--- src/rtl/iteration_uart_packer_pkg.sv ---
// Shared definitions for the iteration UART packer: FSM encoding, payload geometry, sync byte.
// Latency: n/a (types, constants and a pure byte-select function only).
// Backpressure: n/a.
package iteration_uart_packer_pkg;

  localparam int         PAYLOAD_W         = 102;
  localparam int         PAYLOAD_BYTES     = 13;
  localparam logic [7:0] SYNC_BYTE_DEFAULT = 8'hA5;
  localparam int         BIT_TIMER_W       = 7;
  localparam int         BIT_IDX_W         = 4;

  typedef enum logic [1:0] {
    ST_IDLE = 2'd0,
    ST_ACK  = 2'd1,
    ST_SEND = 2'd2,
    ST_NEXT = 2'd3
  } state_e;

  // Packet byte idx (1..13) of the payload, zero-extended to 104 bits and sent MSB first.
  function automatic logic [7:0] payload_byte(input logic [PAYLOAD_W-1:0] p,
                                              input logic [3:0]           idx);
    logic [8*PAYLOAD_BYTES-1:0] padded;
    logic [8*PAYLOAD_BYTES-1:0] shifted;
    padded  = {2'b00, p};
    shifted = '0;
    if (idx >= 4'd1 && idx <= 4'(PAYLOAD_BYTES)) begin
      shifted = padded >> (8 * (PAYLOAD_BYTES - int'(idx)));
    end
    return shifted[7:0];
  endfunction

endpackage

--- src/rtl/iteration_uart_packer_uart_tx_byte.sv ---
// 8N1 byte serialiser: start bit, eight data bits LSB first, stop bit, CLKS_PER_BIT cycles each.
// Latency: start bit drives the line the cycle after a load is accepted.
// Backpressure: load_rdy is high when idle or in the final stop-bit cycle, so bytes chain gap-free.
module uart_tx_byte
  import iteration_uart_packer_pkg::*;
#(
  parameter int CLKS_PER_BIT = 72
) (
  input  logic       clk_72MHz,
  input  logic       rst_n,
  input  logic       load_vld,
  input  logic [7:0] load_dat,
  output logic       load_rdy,
  output logic       stop_end_vld,
  output logic       tx
);

  localparam logic [BIT_TIMER_W-1:0] TIMER_LAST   = BIT_TIMER_W'(CLKS_PER_BIT - 1);
  localparam logic [BIT_TIMER_W-1:0] TIMER_PENULT = BIT_TIMER_W'(CLKS_PER_BIT - 2);
  localparam logic [BIT_IDX_W-1:0]   BIT_DATA_END = 4'd8;
  localparam logic [BIT_IDX_W-1:0]   BIT_STOP     = 4'd9;

  logic                   active_q, active_d;
  logic [BIT_TIMER_W-1:0] timer_q, timer_d;
  logic [BIT_IDX_W-1:0]   bit_idx_q, bit_idx_d;
  logic [7:0]             shift_q, shift_d;
  logic                   tx_q, tx_d;
  logic                   bit_end;

  assign bit_end  = (timer_q == TIMER_LAST);
  assign load_rdy = !active_q || ((bit_idx_q == BIT_STOP) && bit_end);
  // Warns the sequencer one cycle ahead so the next load lands on the final stop cycle.
  assign stop_end_vld = active_q && (bit_idx_q == BIT_STOP) && (timer_q == TIMER_PENULT);
  assign tx = tx_q;

  // Bit timing and shifting: line value for the next bit is registered as the current one ends.
  always_comb begin
    active_d  = active_q;
    timer_d   = timer_q;
    bit_idx_d = bit_idx_q;
    shift_d   = shift_q;
    tx_d      = tx_q;
    if (load_vld && load_rdy) begin
      active_d  = 1'b1;
      timer_d   = '0;
      bit_idx_d = '0;
      shift_d   = load_dat;
      tx_d      = 1'b0;
    end else if (active_q) begin
      if (bit_end) begin
        timer_d = '0;
        if (bit_idx_q == BIT_STOP) begin
          active_d = 1'b0;
          tx_d     = 1'b1;
        end else begin
          bit_idx_d = bit_idx_q + 4'd1;
          if (bit_idx_q < BIT_DATA_END) begin
            tx_d    = shift_q[0];
            shift_d = {1'b0, shift_q[7:1]};
          end else begin
            tx_d = 1'b1;
          end
        end
      end else begin
        timer_d = timer_q + 7'd1;
      end
    end
  end

  // Register shifter state; reset returns the line to idle-high immediately.
  always_ff @(posedge clk_72MHz) begin
    if (!rst_n) begin
      active_q  <= 1'b0;
      timer_q   <= '0;
      bit_idx_q <= '0;
      shift_q   <= '0;
      tx_q      <= 1'b1;
    end else begin
      active_q  <= active_d;
      timer_q   <= timer_d;
      bit_idx_q <= bit_idx_d;
      shift_q   <= shift_d;
      tx_q      <= tx_d;
    end
  end

endmodule

--- src/rtl/iteration_uart_packer.sv ---
// Latches a 102-bit iteration word, acks the parser, sends SYNC + 13 payload bytes (+ XOR byte with PACKET_CHECKSUM_EN) as UART 8N1.
// Latency: first start bit the cycle after ACK sees sensor_data_avl low; packet lasts 10*CLKS_PER_BIT*(14|15) cycles.
// Backpressure: requests arriving while busy are left unacknowledged and taken in the first IDLE cycle after busy falls.
module iteration_uart_packer
  import iteration_uart_packer_pkg::*;
#(
  parameter int         CLKS_PER_BIT = 72,
  parameter logic [7:0] SYNC_BYTE    = SYNC_BYTE_DEFAULT
) (
  input  logic                 clk_72MHz,
  input  logic                 rst_n,
  input  logic [PAYLOAD_W-1:0] sensor_iterations,
  input  logic                 sensor_data_avl,
  output logic                 reset_parser,
  output logic                 uart_tx,
  output logic                 busy,
  output logic [15:0]          packets_sent
);

`ifdef PACKET_CHECKSUM_EN
  localparam logic [3:0] LAST_IDX = 4'd14;
`else
  localparam logic [3:0] LAST_IDX = 4'd13;
`endif

  state_e               state_q, state_d;
  logic                 reset_parser_q, reset_parser_d;
  logic                 busy_q, busy_d;
  logic [3:0]           byte_idx_q, byte_idx_d;
  logic [PAYLOAD_W-1:0] shadow_q, shadow_d;
  logic [15:0]          packets_sent_q, packets_sent_d;

  logic                 load_vld;
  logic [3:0]           load_idx;
  logic [7:0]           load_dat;
  logic                 tx_load_rdy;
  logic                 tx_stop_end;

  assign reset_parser = reset_parser_q;
  assign busy         = busy_q;
  assign packets_sent = packets_sent_q;

  // Sequencer: accept, wait for the parser to drop avl, then walk the packet byte by byte.
  always_comb begin
    state_d        = state_q;
    reset_parser_d = reset_parser_q;
    busy_d         = busy_q;
    byte_idx_d     = byte_idx_q;
    shadow_d       = shadow_q;
    packets_sent_d = packets_sent_q;
    load_vld       = 1'b0;
    load_idx       = 4'd0;
    case (state_q)
      ST_IDLE: begin
        if (sensor_data_avl) begin
          shadow_d       = sensor_iterations;
          reset_parser_d = 1'b1;
          busy_d         = 1'b1;
          state_d        = ST_ACK;
        end
      end
      ST_ACK: begin
        if (!sensor_data_avl && tx_load_rdy) begin
          reset_parser_d = 1'b0;
          byte_idx_d     = 4'd0;
          load_vld       = 1'b1;
          load_idx       = 4'd0;
          state_d        = ST_SEND;
        end
      end
      ST_SEND: begin
        if (tx_stop_end) begin
          state_d = ST_NEXT;
        end
      end
      ST_NEXT: begin
        if (byte_idx_q == LAST_IDX) begin
          packets_sent_d = packets_sent_q + 16'd1;
          busy_d         = 1'b0;
          state_d        = ST_IDLE;
        end else if (tx_load_rdy) begin
          byte_idx_d = byte_idx_q + 4'd1;
          load_vld   = 1'b1;
          load_idx   = byte_idx_q + 4'd1;
          state_d    = ST_SEND;
        end
      end
      default: state_d = ST_IDLE;
    endcase
  end

`ifdef PACKET_CHECKSUM_EN
  logic [7:0] csum_q, csum_d;

  // Fold each payload byte into the running XOR as it enters the shifter; clear on accept.
  always_comb begin
    csum_d = csum_q;
    if (state_q == ST_IDLE && sensor_data_avl) begin
      csum_d = 8'h00;
    end else if (load_vld && tx_load_rdy && load_idx != 4'd0 && load_idx != LAST_IDX) begin
      csum_d = csum_q ^ load_dat;
    end
  end

  // Checksum accumulator register.
  always_ff @(posedge clk_72MHz) begin
    if (!rst_n) begin
      csum_q <= 8'h00;
    end else begin
      csum_q <= csum_d;
    end
  end
`endif

  // Byte mux: sync byte first, then payload MSB first, then the checksum when present.
  always_comb begin
    load_dat = payload_byte(shadow_q, load_idx);
    if (load_idx == 4'd0) begin
      load_dat = SYNC_BYTE;
    end
`ifdef PACKET_CHECKSUM_EN
    else if (load_idx == LAST_IDX) begin
      load_dat = csum_q;
    end
`endif
  end

  // FSM state and registered outputs; reset aborts any packet in flight.
  always_ff @(posedge clk_72MHz) begin
    if (!rst_n) begin
      state_q        <= ST_IDLE;
      reset_parser_q <= 1'b0;
      busy_q         <= 1'b0;
      byte_idx_q     <= 4'd0;
      shadow_q       <= '0;
      packets_sent_q <= 16'd0;
    end else begin
      state_q        <= state_d;
      reset_parser_q <= reset_parser_d;
      busy_q         <= busy_d;
      byte_idx_q     <= byte_idx_d;
      shadow_q       <= shadow_d;
      packets_sent_q <= packets_sent_d;
    end
  end

  uart_tx_byte #(
    .CLKS_PER_BIT(CLKS_PER_BIT)
  ) u_tx (
    .clk_72MHz   (clk_72MHz),
    .rst_n       (rst_n),
    .load_vld    (load_vld),
    .load_dat    (load_dat),
    .load_rdy    (tx_load_rdy),
    .stop_end_vld(tx_stop_end),
    .tx          (uart_tx)
  );

endmodule

--- config.mk ---
export PLATFORM = asap7
export DESIGN_NAME = iteration_uart_packer
export DESIGN_NICKNAME = d
export VERILOG_FILES = /design/src/rtl/iteration_uart_packer_pkg.sv /design/src/rtl/iteration_uart_packer_uart_tx_byte.sv /design/src/rtl/iteration_uart_packer.sv
export SDC_FILE = /design/constraint.sdc
export NUM_CORES = 1
export LEC_CHECK = 0
export BUFFER_PORTS_ARGS = -buffer_cell BUFx2_ASAP7_75t_R
export CAP_MARGIN = 20
export CORE_ASPECT_RATIO = 1.1
export CORE_UTILIZATION = 34
export CORNER = TC
export CTS_BUF_LIST = BUFx8_ASAP7_75t_R
export DETAILED_ROUTE_END_ITERATION = 6
export GPL_TIMING_DRIVEN = 1
export SETUP_SLACK_MARGIN = 20.0
export SLEW_MARGIN = 30
export SYNTH_ARGS = -nofsm -noshare
export SYNTH_HDL_FRONTEND = slang
export SYNTH_HIERARCHICAL = 1
export SYNTH_MINIMUM_KEEP_SIZE = 0
export SYNTH_SLANG_ARGS = --single-unit
--- constraint.sdc ---
# times in ps, capacitances in fF
create_clock -name clk_72MHz -period 730 [get_ports clk_72MHz]
set_input_delay 73 -clock clk_72MHz [delete_from_list [all_inputs] [get_ports clk_72MHz]]
set_output_delay 73 -clock clk_72MHz [all_outputs]
set_load 2 [all_outputs]
# Word level (Yosys, flattened, before mapping)
# Cells that the tools add are included.
# Widths: inputs -> output; s select.
# op_classes
addsub	5
order_cmp	3
n_eq_ne	15
n_shift	1
mux	39
bitwise_logic	2
reduce_logical	27
# op_table
cell	count
$shr 102x32->8	1
$mux 8	7
$mux 4	6
$add 16x1->16 const B	1
$mux 1	15
$eq 7x7->1 const B	2
$ne 2x2->1 const B	6
$reduce_and 4->1	3
$reduce_bool 2->1	6
$mux 2	5
$reduce_and 3->1	3
$add 4x1->4 const B	2
$eq 4x4->1 const B	2
$pmux 2 s4	1
$pmux 4 s2	1
$add 7x1->7 const B	1
$mux 7	1
$logic_and 1x1->1	6
$pmux 1 s2	3
$reduce_and 2->1	3
$sub 4x4->5 const A	1
$eq 2x2->1 const B	2
$ge 4x1->1 const B	1
$le 4x4->1 const B	1
other kinds (10)	12
# word_totals
reg_bits	147
word_cells	103

# Logic depth before layout (Yosys ltp)
# Gate-level depths: netlist of the first run.
# depth
word_depth	11
depth_mapped	16
depth_no_buf	14

# Hierarchy
# Netlist of the first run, hierarchy kept.
# by_module_without_submodules
module	instances	cells_each	area_per_inst_um2	seq_area_each_um2
iteration_uart_packer	1	699	90.935	36.742
uart_tx_byte	1	119	15.032	6.124

# Worst setup path after synthesis of the first run
# No wires, ideal clock.
# synth_timing
kind	reg2reg
from	register u_tx.timer_q[3]
to	register u_tx.shift_q[6]
setup_ps	6.3
arrival_time_ps	446.1
t_required_ps	723.7
path_slack_ps	277.6
stages_incl_launch_ff	14
cell_sequence	DFFHQNx1 > NAND2x1 > OR4x1 > NOR2x1 > AO21x1 > BUFx2 > AND2x2 > NAND2x1 > BUFx2 > BUFx2 > OA211x2 > OR3x1 > AO33x2 > AO32x1
# synth_via
elab_chain_len	11
# synth_rtl
item	line_no	rtl
start, declared	iteration_uart_packer_uart_tx_byte.sv:24	logic [BIT_TIMER_W-1:0] timer_q, timer_d;
start signal, assigned	iteration_uart_packer_uart_tx_byte.sv:80	timer_q <= timer_d;
$eq 7x7->1 *	iteration_uart_packer_uart_tx_byte.sv:30	assign bit_end = (timer_q == TIMER_LAST);
$logic_and 1x1->1 *	iteration_uart_packer_uart_tx_byte.sv:31	assign load_rdy = !active_q || ((bit_idx_q == BIT_STOP) && bit_end);
$logic_or 1x1->1 *	iteration_uart_packer_uart_tx_byte.sv:31	
named net tx_load_rdy	iteration_uart_packer.sv:36	logic tx_load_rdy;
$mux 4 *	iteration_uart_packer.sv:81	end else if (tx_load_rdy) begin
$mux 4 *	iteration_uart_packer.sv:77	if (byte_idx_q == LAST_IDX) begin
$mux 4 *	n/a	
$sub 4x4->5, or another cell as far along	iteration_uart_packer_pkg.sv:27	shifted = padded >> (8 * (PAYLOAD_BYTES - int'(idx)));
$shr 102x32->8 or $logic_and 1x1->1 (tied branches)	iteration_uart_packer_pkg.sv:27, iteration_uart_packer_pkg.sv:26	
$mux 8	iteration_uart_packer_pkg.sv:26	if (idx >= 4'd1 && idx <= 4'(PAYLOAD_BYTES)) begin
$mux 8 *	iteration_uart_packer.sv:118	if (load_idx == 4'd0) begin
named net load_dat[6]	iteration_uart_packer.sv:35	logic [7:0] load_dat;
$mux 8 *	iteration_uart_packer_uart_tx_byte.sv:43	if (load_vld && load_rdy) begin
end signal, assigned	iteration_uart_packer_uart_tx_byte.sv:82	shift_q <= shift_d;
end, declared	iteration_uart_packer_uart_tx_byte.sv:26	logic [7:0] shift_q, shift_d;
# Mark *: on every way through the listed nets, which the timed path passes. The rest lies on a longest branch.
# A chain may end at the register's enable or synchronous reset.

# Worst setup path after layout of the first run
# layout_timing
from	register u_tx.timer_q[3]
to	register u_tx.shift_q[7]
# The elaborated chain is that of the path after synthesis.

==> impl_metrics.json, run 1 <==
{
  "ys_seq_elements": 147,
  "max_freq_mhz": 1744,
  "crit_fanout": 37,
  "vias_per_cell": 7.338,
  "ys_types": 36,
  "syn_inst": 818,
  "cts_tree": "done",
  "core_sq_um": 308.3,
  "grt_usage_pct": 7.510,
  "swShare_pct": 28.24,
  "io_pins": 124,
  "power.leakage_nw": 105.3,
  "period_needed_ps": 573.2,
  "num_vias": 7683,
  "clkTransAtPathRegs_ps": 20,
  "cts_resized": 0,
  "clkLatencyLatePin_ps": 66,
  "setup_tns_ps": 0,
  "p_int_w": 0.0004089,
  "ys_seq_area_share_pct": 40.45,
  "synthFlopType": "DFFHQNx1",
  "placed_area_sq_um": 114.1,
  "wl_m3_mm": 1.214,
  "overflow": 0,
  "power_density_mw_per_mm2": 4775,
  "crit_path_end_kind": "register",
  "diodes": 0,
  "synthArstFlopShare_pct": 0,
  "cts_inserted_buffers": 17,
  "drive_gt1_share_pct": 36.88,
  "m2_length_um": 946,
  "clkPwrFrac_pct": 34.0,
  "finalSetupViolCount": 0,
  "drt_wl_total_mm": 2.388,
  "dieArea_sq_um": 386.3,
  "grt_pass1_vias": 7119,
  "layout_setup_ws_ps": 156.8,
  "start_util_pct": 34.37,
  "die_height_um": 20.52,
  "whs_ps": 37.02,
  "rsz0062_at_grt": "no",
  "io_buffers": 123,
  "peakVddDrop_v": 0.001526,
  "antenna_left": 0,
  "cap_violations": 0,
  "fin_skew_ps": 4.923,
  "cts-root-buf": "BUFx8",
  "finalInstanceArea_sq_um": 119.4,
  "ctsHoldBuffers": 0,
  "crit_family": "simple AND/OR/NAND/NOR gates",
  "syn_area_per_cell_sq_um": 0.1295,
  "drc": 0,
  "cts_max_level": 4,
  "area_growth_pct": 12.64,
  "wl_m4_um": 147,
  "critPathKind": "reg2reg",
  "cp.arrival_ps": 632,
  "max_stage_delay_ps": 78,
  "power.switching_w": 0.0001609,
  "final_net_count": 1003,
  "place_congestion": 0.5722,
  "synth_nets": 923,
  "combPwrFrac_pct": 16.4,
  "grt_max_degree": 120,
  "cp-start-kind": "register",
  "place_hpwl_mm": 1.729,
  "cts_sinks": 147,
  "synth.cell_area_sq_um": 106.0,
  "crit_required_ps": 789,
  "worst-path-buf-inv": 2,
  "drtPass1Iterations": 4,
  "crit_path_top_delay_cell": "AND2x2",
  "path_cells": "NAND2x1 > OR4x1 > NOR2x1 > AO21x1 > AND2x2 > NAND2x1 > BUFx3 > OA211x2 > AO21x1 > OA211x2 > OR3x1 > INVx1 > NOR2x1 > OA21x2",
  "status": "completed",
  "drt_iter0_drc": 245,
  "slew_viol_final": 0,
  "p_seq_share_pct": 49.6,
  "cts_setup_buffers": 0,
  "die_x_um": 18.83,
  "cts_buffer_depth": 2,
  "hold_path.class": "in2reg",
  "yosys_warnings": 33,
  "timing.slew.headroom_pct": 39.24,
  "wire_per_inst_um": 2.281,
  "finalHoldViolCount": 0,
  "grt_pass1_wl_mm": 3.677,
  "rows": 68,
  "tightest_slew_ps": 194.4,
  "post-route-period-util_pct": 78.53,
  "pre_cts_slack_ps": 176.2,
  "fill_cells": 1537
}
[kinds of logic (layout without fill, tap and decap cells)]
group | count (synthesis) | after routing | share of synthesized area (%)
xor+xnor | 10 | 10 | 1.541
compound gates | 241 | 241 | 25.12
simple gates | 304 | 304 | 25.78
buf+inv | 116 | 209 | 7.100
flops | 147 | 147 | 40.45
[cell usage after synthesis (all sizes together), types with 2 or more instances]
library cell,count,area [sq um]
OAI22,3,0.4374
AND4,4,0.4082
BUF,69,5.468
NOR2,16,1.400
AOI21,8,0.9331
AO32,11,1.283
OR4,11,1.137
DFFHQN,147,42.87
XNOR2,9,1.473
NOR3,2,0.3208
OR5,5,0.5832
OR3,32,2.799
AOI22,2,0.2916
OA21,19,1.939
AND3,59,5.176
NAND2,145,12.68
OR2,8,0.6998
OA211,116,13.53
OA22,2,0.2916
AO221,6,0.8748
AO21,58,5.074
INV,47,2.056
AND5,2,0.2333
OAI21,13,1.516
AND2,19,1.720
[state kept, by name (all words and copies together), names as in the netlist, 2 cells and up]
| signal | cells |
|---|---|
| shadow_q | 102 |
| packets_sent | 16 |
| u_tx/shift_q | 8 |
| u_tx/timer_q | 7 |
| byte_idx_q | 4 |
| u_tx/bit_idx_q | 4 |
| state_q | 2 |
[worst paths after layout]
check | startpoint | end | slack, ps | depth (start not counted)
hold / removal | sensor_iterations[39] | shadow_q[39] | 37 | 2
setup / recovery | u_tx/timer_q[3] | u_tx/shift_q[7] | 157 | 14
setup reg to reg | u_tx/timer_q[3] | u_tx/shift_q[7] | 157 | 14
hold reg to reg | packets_sent[14] | packets_sent[15] | 68 | 2
[cell type report]
cell class / instances / area (sq um) / area share, %
Timing Repair Buffer: 130 / 10.06 / 8.428
Clock buffer: 18 / 3.149 / 2.638
Clock inverter: 14 / 1.691 / 1.417
Tap cell: 136 / 3.966 / 3.322
Multi-Input combinational cell: 555 / 55.58 / 46.56
Inverter: 47 / 2.056 / 1.722
Sequential cell: 147 / 42.87 / 35.91
[power by group through the flow]
stage                     Clock, W  Sequential (W)  Combinational, W
final                     0.000194        0.000283         0.0000934
after detailed placement         0        0.000291         0.0000925
after global placement           0        0.000292         0.0000922
after CTS                 0.000197        0.000283         0.0000930
after floorplan                  0        0.000287         0.0000798
after global routing      0.000204        0.000284         0.0000987
[routing by layer]
| metal | global-route usage, % | vias to the layer above | part of all wire, % |
|---|---|---|---|
| M7 | 0 | - | 0 |
| M6 | 0 | 0 | 0 |
| M5 | 2.137 | 0 | 3.3 |
| M4 | 2.182 | 87 | 6.2 |
| M3 | 15.50 | 373 | 51 |
| M2 | 16.62 | 4170 | 40 |
| M1 | - | 3053 | - |
[metrics by stage]
step	util (%)	std cells	power [W]
global route	38.71	1047	0.0005865
global placement	37.00	1014	0.0003839
detailed placement	37.00	1014	0.0003836
finish	38.71	1047	0.0005699
CTS	38.57	1046	0.0005735
floorplan	-	818	0.0003665
[cells in the final DEF, fill, tap and decap left out, types with 8 or more instances in the layout]
cell	instances
AO32x1	11
NOR2x1	16
OA211x2	116
AO21x1	58
OAI21x1	13
OR4x1	10
OR2x2	8
AOI21x1	8
OR3x1	32
OA21x2	19
AND2x2	18
DFFHQNx1	147
INVx1	48
BUFx2	122
BUFx8	18
AND3x1	58
NAND2x1	145
Note: power is estimated with default switching activity, not from simulation.
==> run 2: changes to the inputs <==
clock period = 460 ps   (was 730 ps; I/O delays follow)
==> run 2 against run 1 <==
Effect of this change: clock power increased by 49%; sequential power increased by 59%; non-clock buffer count increased by 21; clock skew decreased by 0.51 ps; routed wire length increased by 2.6%; power increased by 56%; maximum frequency increased by 32%; critical endpoint unchanged.
==> impl_metrics.json, run 2 (synthesis gave the netlist of run 1 again) <==
{
  "tightest_slew_ps": 152.0,
  "die_height_um": 20.52,
  "final_core_utilization_pct": 39.13,
  "clkTransAtPathRegs_ps": 18,
  "num_vias": 7732,
  "die_x_um": 18.83,
  "power_density_mw_per_mm2": 7380,
  "drive_gt1_share_pct": 38.20,
  "drt_iter0_drc": 261,
  "max_freq_mhz": 2306,
  "place_congestion": 0.5513,
  "placed_area_sq_um": 116.1,
  "finalInstanceArea_sq_um": 120.7,
  "period_needed_ps": 433.7,
  "drt_wl_total_mm": 2.451,
  "max_stage_delay_ps": 62,
  "rsz0062_at_grt": "yes",
  "crit_family": "simple AND/OR/NAND/NOR gates",
  "post-route-period-util_pct": 94.28,
  "place_hpwl_mm": 1.755,
  "cp.arrival_ps": 493,
  "setup_tns_ps": 0,
  "cts_sinks": 147,
  "grt_pass1_wl_mm": 3.736,
  "critPathKind": "reg2reg",
  "cp-start-kind": "register",
  "hold_path.class": "in2reg",
  "crit_required_ps": 520,
  "drc": 0,
  "power.total_w": 0.0008905,
  "final_cell_mix": "147 x DFFHQNx1, 145 x NAND2x1, 122 x BUFx2",
  "fin_skew_ps": 4.410,
  "timing.slew.headroom_pct": 52.49,
  "diodes": 0,
  "final_net_count": 1024,
  "grt_max_degree": 87,
  "largest_reg_flops": 102,
  "crit_path_top_delay_cell": "DFFHQNx1",
  "cts-root-buf": "BUFx8",
  "io_buffers": 123,
  "overflow": 0,
  "status": "completed",
  "cts_tree": "done",
  "cts_inserted_buffers": 17,
  "cts_buffer_depth": 2,
  "crit_path_end_kind": "register",
  "whs_ps": 11.18,
  "start_util_pct": 34.37,
  "rows": 68,
  "clkLatencyLatePin_ps": 65,
  "worst-path-buf-inv": 3,
  "finalHoldViolCount": 0,
  "cap_violations": 0,
  "antenna_left": 0,
  "grt_pass1_vias": 7387,
  "grt_usage_pct": 7.656,
  "core_sq_um": 308.3,
  "vias_per_cell": 7.240,
  "drtPass1Iterations": 4,
  "path_cells": "INVx1 > OR4x1 > NOR2x1 > AO21x2 > AND2x4 > NAND2x1 > BUFx10 > OA211x2 > AO21x1 > OA211x2 > OR3x1 > INVx1 > NOR2x1 > OA21x2",
  "finalSetupViolCount": 0,
  "cts_max_level": 4,
  "wire_per_inst_um": 2.295,
  "dieArea_sq_um": 386.3,
  "power.leakage_nw": 109.4,
  "mostFrequentLayoutCell": "DFFHQNx1",
  "slew_viol_final": 0,
  "peakVddDrop_v": 0.001986,
  "area_growth_pct": 13.87,
  "top_register": "shadow_q",
  "io_pins": 124,
  "crit_fanout": 24
}
[run 2: changes by cell type in the layout (fill, tap and decap cells not counted), sizes merged]
| cell | delta |
|---|---|
| BUF | +20 |
| INV | +3 |
| CKINVDC | -2 |
[run 2: path summary, 6_finish.rpt]
check / startpoint / end / slack, ps / cells after the start
worst max-delay path: u_tx/timer_q[5] / u_tx/shift_q[7] / 26 / 14
worst min-delay path: sensor_iterations[1] / shadow_q[1] / 11 / 2
worst max register to register: u_tx/timer_q[5] / u_tx/shift_q[7] / 26 / 14
worst min register to register: packets_sent[13] / packets_sent[13] / 70 / 2
[run 2: per-layer routing]
metal,global-route usage (%),share of wire (%),up-vias,wire length (um)
M1,-,-,3095,-
M2,16.64,39,4145,948
M3,15.94,51,393,1254
M4,2.392,6.7,99,163
M5,2.159,3.4,0,84
M6,0,0,0,0
M7,0,0,-,0
[run 2: what timing repair did]
| item | CTS | global route |
|---|---|---|
| gates resized for setup | 3 | 2 |
| gates cloned | 0 | 1 |
| setup endpoints to repair | 3 | 6 |
| hold buffers | 0 | 0 |
| setup buffers | 1 | 1 |
| pin swaps | 0 | 1 |
[run 2: worst register-to-register path, delay by kind of cell (launching register included)]
family	cells	stage delay, ps
AND/OR/NAND/NOR	6	160
AO/OA/AOI/OAI	5	150
buffers and inverters	3	57
flip-flops	1	62
[run 2: where the power goes]
part	leakage (nW)	internal, W	switching [W]
sequential	33.0	0.000423	0.0000263
combinational	71.1	0.0000800	0.0000712
clock	5.31	0.000138	0.000152
[run 2: stage by stage]
| stage | instances | setup WS (ps) |
|---|---|---|
| 6_report | 1068 | 26.30 |
| 5_1_grt | 1068 | 16.03 |
| 4_1_cts | 1066 | 21.03 |
| 3_5_place_dp | 1033 | 14.99 |
| 3_3_place_gp | 1033 | 13.51 |
| 2_1_floorplan | 818 | 24.53 |
[run 2: final cells by class]
type | instances | area [sq um]
clock inverters | 15 | 1.152
fillers | 1555 | 187.7
repair buffers | 151 | 11.94
clock buffers | 17 | 2.974
flip-flops and latches | 147 | 42.87
inverters | 47 | 2.056
multi-input cells | 555 | 55.71
well taps | 136 | 3.966
